===== src/rtl/seq_rec_pkg.sv =====
// Shared constants for the serial pattern recogniser and its status helpers.
package seq_rec_pkg;

    localparam logic MODE_NONOVL = 1'b0;
    localparam logic MODE_OVL    = 1'b1;

    localparam int unsigned PAT_W_MIN = 2;
    localparam int unsigned PAT_W_MAX = 16;

endpackage : seq_rec_pkg


===== src/rtl/sat_counter.sv =====
// Saturating up-counter with synchronous clear; clear wins over increment.
module sat_counter #(
    parameter int unsigned W = 8
) (
    input  logic         clk,
    input  logic         rst_n,
    input  logic         clr,
    input  logic         inc,
    output logic [W-1:0] cnt
);

    logic [W-1:0] cnt_q;
    logic [W-1:0] cnt_d;

    always_comb begin
        cnt_d = cnt_q;
        if (clr) begin
            cnt_d = '0;
        end else if (inc && (cnt_q != '1)) begin
            cnt_d = cnt_q + W'(1);
        end
    end

    always_ff @(posedge clk) begin
        if (!rst_n) begin
            cnt_q <= '0;
        end else begin
            cnt_q <= cnt_d;
        end
    end

    assign cnt = cnt_q;

endmodule : sat_counter


===== src/rtl/seq_pattern_rec_mealy.sv =====
// Mealy recogniser for a programmable, maskable serial bit pattern with
// overlapping / non-overlapping modes and a saturating hit counter.
module seq_pattern_rec_mealy
    import seq_rec_pkg::*;
#(
    parameter int unsigned PAT_W = 4,
    parameter int unsigned CNT_W = 8
) (
    input  logic             clk,
    input  logic             rst_n,
    input  logic             en,
    input  logic             d_in,
    input  logic [PAT_W-1:0] pat,
    input  logic [PAT_W-1:0] mask,
    input  logic             overlap,
    input  logic             clr,
    output logic             d_out,
    output logic [CNT_W-1:0] hit_cnt
);

    localparam int unsigned HIST_W = PAT_W - 1;
    localparam int unsigned FILL_W = $clog2(PAT_W);
    localparam logic [FILL_W-1:0] FILL_FULL = FILL_W'(PAT_W - 1);

    if ((PAT_W < PAT_W_MIN) || (PAT_W > PAT_W_MAX)) begin : g_bad_pat_w
        $error("seq_pattern_rec_mealy: PAT_W out of range");
    end
    if ((CNT_W < 1) || (CNT_W > 32)) begin : g_bad_cnt_w
        $error("seq_pattern_rec_mealy: CNT_W out of range");
    end

    logic [HIST_W-1:0] hist_q,     hist_d;
    logic [FILL_W-1:0] fill_q,     fill_d;
    logic [PAT_W-1:0]  cfg_pat_q,  cfg_pat_d;
    logic [PAT_W-1:0]  cfg_mask_q, cfg_mask_d;
    logic              cfg_ovl_q,  cfg_ovl_d;

    logic [PAT_W-1:0]  window_c;
    logic              match_c;
    logic              ovl_c;

    // Oldest bit sits in the MSB so the window lines up with pat directly.
    assign window_c = {hist_q, d_in};
    assign ovl_c    = (cfg_ovl_q == MODE_OVL);
    assign match_c  = en && (fill_q == FILL_FULL)
                      && (((window_c ^ cfg_pat_q) & cfg_mask_q) == '0);

    always_comb begin
        hist_d     = hist_q;
        fill_d     = fill_q;
        cfg_pat_d  = cfg_pat_q;
        cfg_mask_d = cfg_mask_q;
        cfg_ovl_d  = cfg_ovl_q;
        if (en) begin
            hist_d = HIST_W'({hist_q, d_in});
            if (match_c && !ovl_c) begin
                fill_d = '0;
            end else if (fill_q != FILL_FULL) begin
                fill_d = fill_q + FILL_W'(1);
            end
        end else begin
            // Idle: flush history and track the live configuration inputs.
            hist_d     = '0;
            fill_d     = '0;
            cfg_pat_d  = pat;
            cfg_mask_d = mask;
            cfg_ovl_d  = overlap;
        end
    end

    always_ff @(posedge clk) begin
        if (!rst_n) begin
            hist_q     <= '0;
            fill_q     <= '0;
            cfg_pat_q  <= '0;
            cfg_mask_q <= '0;
            cfg_ovl_q  <= MODE_NONOVL;
        end else begin
            hist_q     <= hist_d;
            fill_q     <= fill_d;
            cfg_pat_q  <= cfg_pat_d;
            cfg_mask_q <= cfg_mask_d;
            cfg_ovl_q  <= cfg_ovl_d;
        end
    end

    assign d_out = match_c;

    sat_counter #(
        .W (CNT_W)
    ) u_hit_cnt (
        .clk   (clk),
        .rst_n (rst_n),
        .clr   (clr),
        .inc   (match_c),
        .cnt   (hit_cnt)
    );

endmodule : seq_pattern_rec_mealy


===== config.mk =====
export PLATFORM = ihp-sg13g2
export DESIGN_NAME = seq_pattern_rec_mealy
export DESIGN_NICKNAME = d
export VERILOG_FILES = /design/src/rtl/seq_rec_pkg.sv /design/src/rtl/sat_counter.sv /design/src/rtl/seq_pattern_rec_mealy.sv
export SDC_FILE = /design/constraint.sdc
export NUM_CORES = 1
export LEC_CHECK = 0
export BUFFER_PORTS_ARGS = -buffer_cell sg13g2_buf_2
export CAP_MARGIN = 20
export CORE_AREA = 25 25 108 111
export CTS_CLUSTER_SIZE = 7
export DETAILED_ROUTE_END_ITERATION = 8
export DIE_AREA = 0 0 133 136
export PLACE_DENSITY = 0.48
export SLEW_MARGIN = 25
export SYNTH_ARGS = -nofsm -noshare
export SYNTH_HDL_FRONTEND = slang
export SYNTH_SLANG_ARGS = --single-unit

===== constraint.sdc =====
create_clock -name clk -period 1.35 [get_ports clk]
set_input_delay 0.0675 -clock clk [delete_from_list [all_inputs] [get_ports clk]]
set_output_delay 0.0675 -clock clk [all_outputs]
set_load 0.05 [all_outputs]

# Word-level counts from Yosys, hierarchy flattened
# Cells that the tools add are included.
# totals
inputBits	14
ff_bits	22
out_inout_bits	9
word_cells	24
# classes
bitwise	4
eq_ne	3
reduce_logical	9
add_sub_neg	2
# op_table
operator	n
$add 8x1->8 const B	1
$ne 8x8->1 const B	1
$and 4x4->4	1
$logic_and 1x1->1	4
$logic_not 4->1	1
$xor 4x4->4	1
$reduce_or 3->1	1
$add 2x1->2 const B	1
$eq 2x2->1 const B	1
$ne 2x2->1 const B	1
$not 1->1	2
$reduce_and 2->1	1
$reduce_or 2->1	1
$logic_not 1->1	1

# Depth between registers and ports, before layout
# Gate-level depths: netlist (run 1).
# logic_depth
depth_word	6
ltp_mapped	5
ltp_nobuf	4

# Cells and area by module
# From an unflattened synthesis (run 1), not the netlist that was laid out.
# hier_totals
hier_cells	98
area_unflattened_um2	1925.0
# modules_own_cells
module	seq_area_each_um2	n_inst	cells_each	area_per_inst_um2
seq_pattern_rec_mealy	685.8	1	52	1148.5
sat_counter	391.9	1	46	776.6

# Least setup slack after synthesis (run 1)
# OpenSTA, ideal clock, no wires.
# synth_path
path_type	reg-to-reg
startpoint	register u_hit_cnt.cnt_q[0] (netlist: u_hit_cnt.cnt[0])
endpoint	register u_hit_cnt.cnt_q[4] (netlist: u_hit_cnt.cnt[4])
path_buffers	0
path_stages_with_launch	5
slack_ns	0.127
arrival_ns	1.101
required_time_ns	1.228
setup_ns	0.122
period_less_slack_ns	1.223
path_cell_list	dfrbpq_1 -> and4_2 -> nand4_1 -> nand4_1 -> mux2_1
# synth_via
elab_chain_len	2
word_cells_on_any_way	3
cone_classes	add/sub: 1; eq/ne: 1; reduce/logical: 1
# synth_lines
item	line_no	source
start, declared	sat_counter.sv:12	logic [W-1:0] cnt_q;
start signal, assigned	sat_counter.sv:28	cnt_q <= cnt_d;
parallel branches: the longest is 2 deep, another holds $add 8x1->8	--	
# Several ways; the timed one is not identified.
# A chain may end at the register's enable or synchronous reset.

# Final worst setup path (run 1)
# layout_path
startpoint	register u_hit_cnt.cnt_q[1] (netlist: u_hit_cnt.cnt[1])
endpoint	register u_hit_cnt.cnt_q[1] (netlist: u_hit_cnt.cnt[1])
# The elaborated chain is that of the path after synthesis.

==> qor.yml, run 1 <==
outcome:
  status: "completed"
sta:
  rsz0062_at_grt: "false"
  setup_tns_ns: 0
  fin_crit_ns: 1.17
  holdWs_ns: 0.0341
  slew-limit-headroom_pct: 88.5
  fin_worst_skew_ns: 0.00311
  setup_viol: 0
  fin_crit_sh_pct: 86.7
  max_freq_mhz: 854
  setup_ws_ns: 0.179
  drv_fanout: 0
  tightest_slew_ns: 0.289
  hold_violations: 0
  slew_viol_final: 0
clock_tree:
  insertion_delay_ns: 0.19
  h-tree-depth: 2
  path_clk_slew_ns: 0.04
  cts.repair.resized: 0
  cts_setup_buffers: 0
  clkSinkCount: 22
  ctsHoldBuffers: 0
  cts_max_path_buffers: 2
  root_buffer: "buf_4"
  cts_buffers: 5
  cts_tree: "done"
floorplan:
  core-area_um2: 6870
  taps: 0
  start_util_pct: 29.0
  fp-row-count: 22
  die-area_um2: 18100
  num_io_pins: 23
  die_x_um: 133
  die_height_um: 136
grt:
  grt_pass1_vias: 838
  grt_pass1_wl_um: 5280
  grt-ovfl-total: 0
  track_usage_pct: 2.80
  grt_max_degree: 9
  antenna_found_initial: 0
layout:
  num_antenna_cells: 0
  nets: 175
  syn_to_final_growth_pct: 24.9
  drive_above_1_share_pct: 18.6
  fill_cells: 462
power_and_ir_drop:
  power_density_nw_per_um2: 512
  vdd_drop_max_mv: 2.71
  leakagePower_uw: 0.281
  p_total_uw: 1270
logic_synthesis:
  synth.distinct_cells: 19
  ys_top_cells_by_count: "and2_1, dfrbpq_1, mux2_1, nor2_1, nand4_1"
  ys_ff_latch: 22
  synthTopCellsByArea: "dfrbpq_1, mux2_1, and2_1"
  synth.most_common_cell: "and2_1"
  yosys_warnings: 1
  yosysTopAreaCell: "dfrbpq_1"
  synth_seq_area_share_pct: 54.1
  syn_inst: 105
  dominantRegCellSynth: "dfrbpq_1"
  syn_area_um2: 1990
  synth_top_area_share_pct: 54.1
  avgSynthCellArea_um2: 19.0
critical_path:
  crit_required_ns: 1.43
  worstSetupPathType: "reg -> reg"
  setup.worst_path.start_class: "flop"
  crit_path_start: "u_hit_cnt.cnt[1]$_SDFFE_PP0P_"
  arrival_ns: 1.25
  end_kind: "flop"
  crit_fanout: 6
  rr_startpoint: "u_hit_cnt.cnt[1]$_SDFFE_PP0P_"
route:
  drt_first_iter_violations: 38
  drtPass1Iterations: 4
  wl_metal4_um: 30
  routed-wl-metal3_um: 1480
  ant_nets: 0
  wl_per_cell_um: 21.7
  drcViolationCount: 0
  wl_metal2_um: 1980
  via_per_inst: 5.01
  drt-total-wl_um: 3500
  num_vias: 806
job:
  maxCapViolations: 0
placement:
  place.port_buffers: 22
  pre_cts_ws_ns: 0.173
  dpl.hpwl_um: 2680
  place_congestion: 0.485
min_path:
  hp-start: "d_in"
  min_path_type: "in -> reg"
-- worst paths after layout --
check | to | slack [ns] | depth (start not counted)
worst min-delay path | hist_q[0]$_SDFF_PN0_ | 0.03 | 2
worst max-delay path | u_hit_cnt.cnt[1]$_SDFFE_PP0P_ | 0.18 | 4
worst min register to register | hist_q[2]$_SDFF_PN0_ | 0.28 | 1
worst max register to register | u_hit_cnt.cnt[1]$_SDFFE_PP0P_ | 0.18 | 4
-- metrics by stage --
stage          area [um2]  utilization (%)  cells
2_1_floorplan        2140                -    126
3_3_place_gp         2360             34.4    149
3_5_place_dp         2360             34.4    149
4_1_cts              2450             35.7    156
5_1_grt              2490             36.2    161
6_report             2490             36.2    161
-- cell usage in the layout, fill, tap and decap left out, drive strengths merged --
master and instances:
buf 37, inv 7, o21ai 2, nand3 3
a21oi 1, dfrbpq 22, nand4 7, nor2b 1
a221oi 2, mux2 15, tiehi 22, xor2 4
nor2 9, a22oi 1, nand2b 1, and2 23
and4 1, and3 3
-- worst max-delay path: stages, from the launching register on --
cell	delay, ns
dfrbpq_1	0.23
and4_2	0.23
nand4_1	0.28
nand4_1	0.14
mux2_1	0.18
-- state kept, by name, indices dropped and copies added, names as in the netlist --
register	flops
hist_q	3
cfg_ovl_q	1
cfg_pat_q	4
fill_q	2
cfg_mask_q	4
u_hit_cnt.cnt	8
-- layer usage --
| layer | share of wire [%] | GRT usage [%] |
|---|---|---|
| Metal5 | 0 | 0 |
| Metal2 | 57 | 7.07 |
| Metal3 | 42 | 4.47 |
| Metal4 | 0.86 | 0 |
-- cell families (layout without fill, tap and decap cells) --
logic type                Yosys count  in the layout  synth area share [%]
and+or+nand+nor                    48             48                  22.6
other                               1             22                 0.365
DFF                                22             22                  54.1
buffers and inverters               9             44                  2.92
muxes                              15             15                  13.7
AOI/OAI and AO/OA                   6              6                  3.37
xor gates and xnor gates            4              4                  2.92
-- power breakdown --
part           switching [uW]  total, uW  internal, uW
combinational            35.8       76.7          40.9
sequential               6.88        908           901
clock                     147        288           141
total                     190       1270          1080
-- final cells by class --
cell class	instances	area [um2]	area share, %
clock buffers	5	72.6	2.92
tie cells	22	160	6.42
inverters	5	27.2	1.09
repair buffers	32	290	11.7
clock inverters	2	10.9	0.438
flip-flops and latches	22	1080	43.4
multi-input cells	73	847	34.1
No activity file was read; power rests on OpenSTA's default activity.
==> inputs of run 2 (changes only) <==
- ABC_AREA: default -> 1
- CTS_CLUSTER_DIAMETER: default -> 150
- SYNTH_HIERARCHICAL: default -> 1
==> run 2 against run 1 <==
Wire length is 0.77% lower. First-iteration DRC count decreased by 5.3%. Worst hold slack gained 0.016 ns. Sequential power barely moved. Setup slack better by 0.076 ns. Combinational power shrank 21%. Clock skew grew 0.0020 ns. Sequential share of layout area rose by 1.5 points. Count of clock-buffer cells in the layout stayed put. Synthesized cell count is 22% higher. Global-route usage about the same.
==> qor.yml, run 2 <==
critical_path:
  crit_required_ns: 1.43
  arrival_ns: 1.18
  setup.worst_path.start_class: "flop"
  end_kind: "flop"
  worstSetupPathType: "reg -> reg"
  crit_fanout: 8
layout:
  fill_cells: 480
  nets: 192
  largest_register_ffs: 8
  syn_to_final_growth_pct: 20.5
  num_antenna_cells: 0
  stdcell_area_um2: 2400
  mostFrequentLayoutCells: "dfrbpq_1, tiehi, buf_2, inv_1, nand2_1"
  drive_above_1_share_pct: 20.2
grt:
  metal2_usage_pct: 7.07
  antenna_found_initial: 0
  globalRoute.busiestLayer: "Metal2"
  use_metal4_pct: 0
  grt_pass1_wl_um: 5470
  grt_pass1_vias: 896
  grt-ovfl-total: 0
  use_metal3_pct: 4.59
  track_usage_pct: 2.84
  grt_max_degree: 9
route:
  drtPass1Iterations: 5
  via_per_inst: 4.96
  ant_nets: 0
  drt_first_iter_violations: 36
  drcViolationCount: 0
  num_vias: 882
  drt-total-wl_um: 3470
  wl_per_cell_um: 19.5
floorplan:
  taps: 0
  core-area_um2: 6870
  fp-row-count: 22
  num_io_pins: 23
  die_height_um: 136
  die_x_um: 133
  start_util_pct: 29.1
  die-area_um2: 18100
power_and_ir_drop:
  internal_power_uw: 1070
  vdd_drop_max_mv: 4.81
  pwr-share-clk_pct: 22.9
  p_sw_uw: 191
  seqPwrFrac_pct: 72.3
  swShare_pct: 15.2
  leakagePower_uw: 0.280
  power_density_nw_per_um2: 524
  power_frac_comb_pct: 4.8
sta:
  slew_viol_final: 0
  hold_violations: 0
  fin_crit_sh_pct: 81.2
  drv_fanout: 0
  setup_viol: 0
  slew-limit-headroom_pct: 93.4
  max_freq_mhz: 913
  fin_worst_skew_ns: 0.00514
  tightest_slew_ns: 0.165
  rsz0062_at_grt: "false"
  setup_tns_ns: 0
  fin_crit_ns: 1.10
clock_tree:
  ctsHoldBuffers: 0
  insertion_delay_ns: 0.19
  root_buffer: "buf_4"
  cts_tree: "done"
  cts_buffers: 5
  path_clk_slew_ns: 0.05
  h-tree-depth: 2
  cts.repair.resized: 0
  clkSinkCount: 22
  cts_max_path_buffers: 2
  cts_setup_buffers: 0
logic_synthesis:
  ys_top_cells_by_count: "dfrbpq_1, inv_1, nand2_1, a21oi_1, o21ai_1"
  synth.most_common_cell: "dfrbpq_1"
  yosys_warnings: 4
  syn_area_um2: 2000
  yosysTopAreaCell: "dfrbpq_1"
  syn_inst: 128
  dominantRegCellSynth: "dfrbpq_1"
  synth_top_area_share_pct: 54.0
  synth_seq_area_share_pct: 54.0
  synthTopCellsByArea: "dfrbpq_1, a21oi_1, nand2_1"
  ys_ff_latch: 22
  avgSynthCellArea_um2: 15.6
  synth.distinct_cells: 17
min_path:
  min_path_type: "in -> reg"
outcome:
  status: "completed"
placement:
  place.port_buffers: 22
  dpl.hpwl_um: 2860
  placed_area_um2: 2320
  place_congestion: 0.487
job:
  maxCapViolations: 0
==> run 2: kinds of logic after synthesis <==
| logic type | Yosys count | share of synthesized area, % |
|---|---|---|
| simple gates | 51 | 22.3 |
| other cells | 2 | 0.727 |
| flops | 22 | 54.0 |
| xor+xnor | 4 | 2.91 |
| compound gates | 27 | 12.3 |
| buf+inv | 22 | 7.82 |
==> run 2: worst paths after layout <==
check / slack (ns) / depth (start not counted) / end / startpoint
max: 0.25 / 9 / u_hit_cnt/cnt[6]$_SDFFE_PP0P_ / fill_q[1]$_SDFFE_PP0P_
min: 0.05 / 2 / cfg_pat_q[0]$_SDFFE_PN0N_ / en
max reg2reg: 0.25 / 9 / u_hit_cnt/cnt[6]$_SDFFE_PP0P_ / fill_q[1]$_SDFFE_PP0P_
min reg2reg: 0.29 / 2 / hist_q[1]$_SDFF_PN0_ / hist_q[0]$_SDFF_PN0_
==> run 2: power by group through the flow <==
stage | sequential (uW) | clock, uW | combinational, uW
2_1_floorplan | 920 | 0 | 42.9
3_5_place_dp | 922 | 0 | 60.5
4_1_cts | 911 | 298 | 60.6
6_report | 911 | 289 | 60.5
3_3_place_gp | 922 | 0 | 59.2
5_1_grt | 912 | 324 | 70.1
==> run 2: area by class of cell <==
class	instances	area [um2]	share of cell area, %
Sequential cell	22	1080	44.8
Multi-Input combinational cell	82	751	31.2
Timing Repair Buffer	26	229	9.51
Tie cell	22	160	6.64
Inverter	19	103	4.30
Clock buffer	5	72.6	3.02
Clock inverter	2	10.9	0.453
==> run 2: per-layer routing <==
layer / wire length, um / part of all wire (%)
Metal5: 6 / 0.17
Metal4: 31 / 0.89
Metal3: 1520 / 44
Metal2: 1910 / 55
==> run 2: worst max-delay path, stage by stage (launching register included) <==
cell	delay, ns
dfrbpq_1	0.21
nand2_2	0.05
nor2b_2	0.04
nor2b_2	0.10
nand2_2	0.06
nor2_2	0.15
nor2b_1	0.16
nand2_1	0.09
nor2_1	0.07
nor2_1	0.04
==> run 2: stage by stage <==
| step | utilization, % | worst slack (ns) | total power (uW) | cells | hold WS, ns |
|---|---|---|---|---|---|
| after floorplan | - | 0.176 | 963 | 148 | 0.165 |
| after global placement | 33.8 | 0.304 | 981 | 171 | 0.255 |
| after detailed placement | 33.8 | 0.256 | 983 | 171 | 0.259 |
| after CTS | 35.0 | 0.236 | 1270 | 178 | 0.0505 |
| after global routing | 35.0 | 0.112 | 1310 | 178 | 0.0546 |
| final | 35.0 | 0.254 | 1260 | 178 | 0.0505 |
==> inputs of run 3 (changes only) <==
- clock period: 1.35 -> 1.1 ns (I/O delays scaled with it)
==> run 3 against run 2 <==
Power is 23% higher. Count of clock-buffer cells in the layout unchanged. Non-clock buffer count is 5 higher. Critical path type unchanged. Critical endpoint is now u_hit_cnt/cnt[1]$_SDFFE_PP0P_. Largest power group unchanged.
==> qor.yml, run 3 (synthesized netlist as in run 2, its figures left out) <==
outcome:
  status: "completed"
sta:
  slew_viol_final: 0
  fin_worst_skew_ns: 0.00168
  hold_violations: 0
  max_freq_mhz: 983
  tightest_slew_ns: 0.179
  holdWs_ns: 0.0320
  drv_fanout: 0
  fin_crit_ns: 1.02
  slew-limit-headroom_pct: 92.9
  setup_viol: 0
  fin_crit_sh_pct: 92.5
critical_path:
  worstSetupPathType: "reg -> reg"
  crit_top_cell: "nand2_2"
  crit_family: "simple AND/OR/NAND/NOR gates"
  cp_slowest_cell: "dfrbpq_2"
  crit_buf_inv: 1
  crit_required_ns: 1.17
  crit_fanout: 7
  end_kind: "flop"
  cp_cell_sequence: "nand2_2, nor2b_2, nor2b_2, nand2_2, nor2_2, buf_1, nand2_2, nand2_2, nand2_1, nor2_1"
  setup.worst_path.start_class: "flop"
  slowest_delay_ns: 0.20
  arrival_ns: 1.09
layout:
  nets: 197
  regArea_um2: 1090
  multi_input_area_um2: 771
  mostFrequentLayoutCells: "tiehi, inv_1, buf_2"
  syn_to_final_growth_pct: 25.5
  final_common_cell: "tiehi"
  post-route-util_pct: 36.5
  num_antenna_cells: 0
  fill_cells: 462
  finalNonFillerCells: 183
  drive_above_1_share_pct: 26.8
  stdcell_area_um2: 2500
  largest_register_ffs: 8
placement:
  place_inst: 173
  place.port_buffers: 22
  dpl.hpwl_um: 2890
  place_congestion: 0.490
  placed_area_um2: 2360
route:
  drtPass1Iterations: 4
  wl_metal2_um: 1930
  drt-total-wl_um: 3550
  drcViolationCount: 0
  drt_first_iter_violations: 42
  wl_per_cell_um: 19.4
  via_per_inst: 4.86
  ant_nets: 0
  num_vias: 890
  routed-wl-metal3_um: 1600
  wl_metal4_um: 17
clock_tree:
  h-tree-depth: 2
  clkSinkCount: 22
  cts_buffers: 5
  root_buffer: "buf_4"
  cts_tree: "done"
  insertion_delay_ns: 0.19
  cts_max_path_buffers: 2
  path_clk_slew_ns: 0.04
grt:
  antenna_found_initial: 0
  grt-ovfl-total: 0
  grt_pass1_vias: 953
  grt_pass1_wl_um: 5620
  track_usage_pct: 2.90
  grt_max_degree: 9
min_path:
  min_path_type: "in -> reg"
power_and_ir_drop:
  pwr-share-clk_pct: 22.8
  leakagePower_uw: 0.280
  power_density_nw_per_um2: 620
  internal_power_uw: 1320
  swShare_pct: 15.2
  vdd_drop_max_mv: 4.63
  seqPwrFrac_pct: 72.2
  p_sw_uw: 236
  power_frac_comb_pct: 5.0
floorplan:
  die_height_um: 136
  num_io_pins: 23
  die_x_um: 133
  taps: 0
  start_util_pct: 29.1
  die-area_um2: 18100
  core-area_um2: 6870
  fp-row-count: 22
job:
  maxCapViolations: 0
==> run 3: power groups by stage <==
stage               Clock [uW]  Sequential [uW]  Combinational (uW)
global route               412             1120                89.7
CTS                        377             1120                76.1
detailed placement           0             1130                75.5
global placement             0             1130                75.1
floorplan                    0             1130                52.7
finish                     354             1120                77.5
==> run 3: routing by layer <==
layer / part of all wire, % / track usage [%]
Metal2: 54 / 6.57
Metal3: 45 / 5.20
Metal5: 0 / 0
Metal4: 0.48 / 0
==> run 3: what timing repair did <==
| action | in CTS | in global routing |
|---|---|---|
| hold buffers | 0 | 0 |
| resized for setup | 3 | 5 |
| pin swaps | 0 | 1 |
| setup buffers | 0 | 3 |
| setup endpoints to repair | 1 | 4 |
==> run 3: cell type report <==
class,instances,share of cell area [%]
sequential,22,43.6
multi-input combinational,82,30.8
inverter,19,4.13
tie,22,6.38
timing repair buffer,31,11.8
clock inverter,2,0.435
clock buffer,5,2.90
==> run 3: path summary, 6_finish.rpt <==
check | endpoint | slack (ns) | cells past startpoint | start
max | u_hit_cnt/cnt[1]$_SDFFE_PP0P_ | 0.08 | 10 | fill_q[0]$_SDFFE_PP0P_
min | hist_q[0]$_SDFF_PN0_ | 0.03 | 3 | d_in
max reg2reg | u_hit_cnt/cnt[1]$_SDFFE_PP0P_ | 0.08 | 10 | fill_q[0]$_SDFFE_PP0P_
min reg2reg | hist_q[1]$_SDFF_PN0_ | 0.29 | 2 | hist_q[0]$_SDFF_PN0_
==> run 3: worst min-delay path, cell delays in order <==
cell and delay, ns:
buf_2 0.06, inv_1 0.04, nor2_1 0.04
==> run 3: through the flow <==
step	setup WS, ns	power, uW	TNS, ns
global placement	0.111	1210	0
finish	0.0830	1550	0
global route	-0.00259	1620	-0.00391
detailed placement	0.0762	1210	0
CTS	0.0218	1570	0
floorplan	-0.0524	1180	-0.105
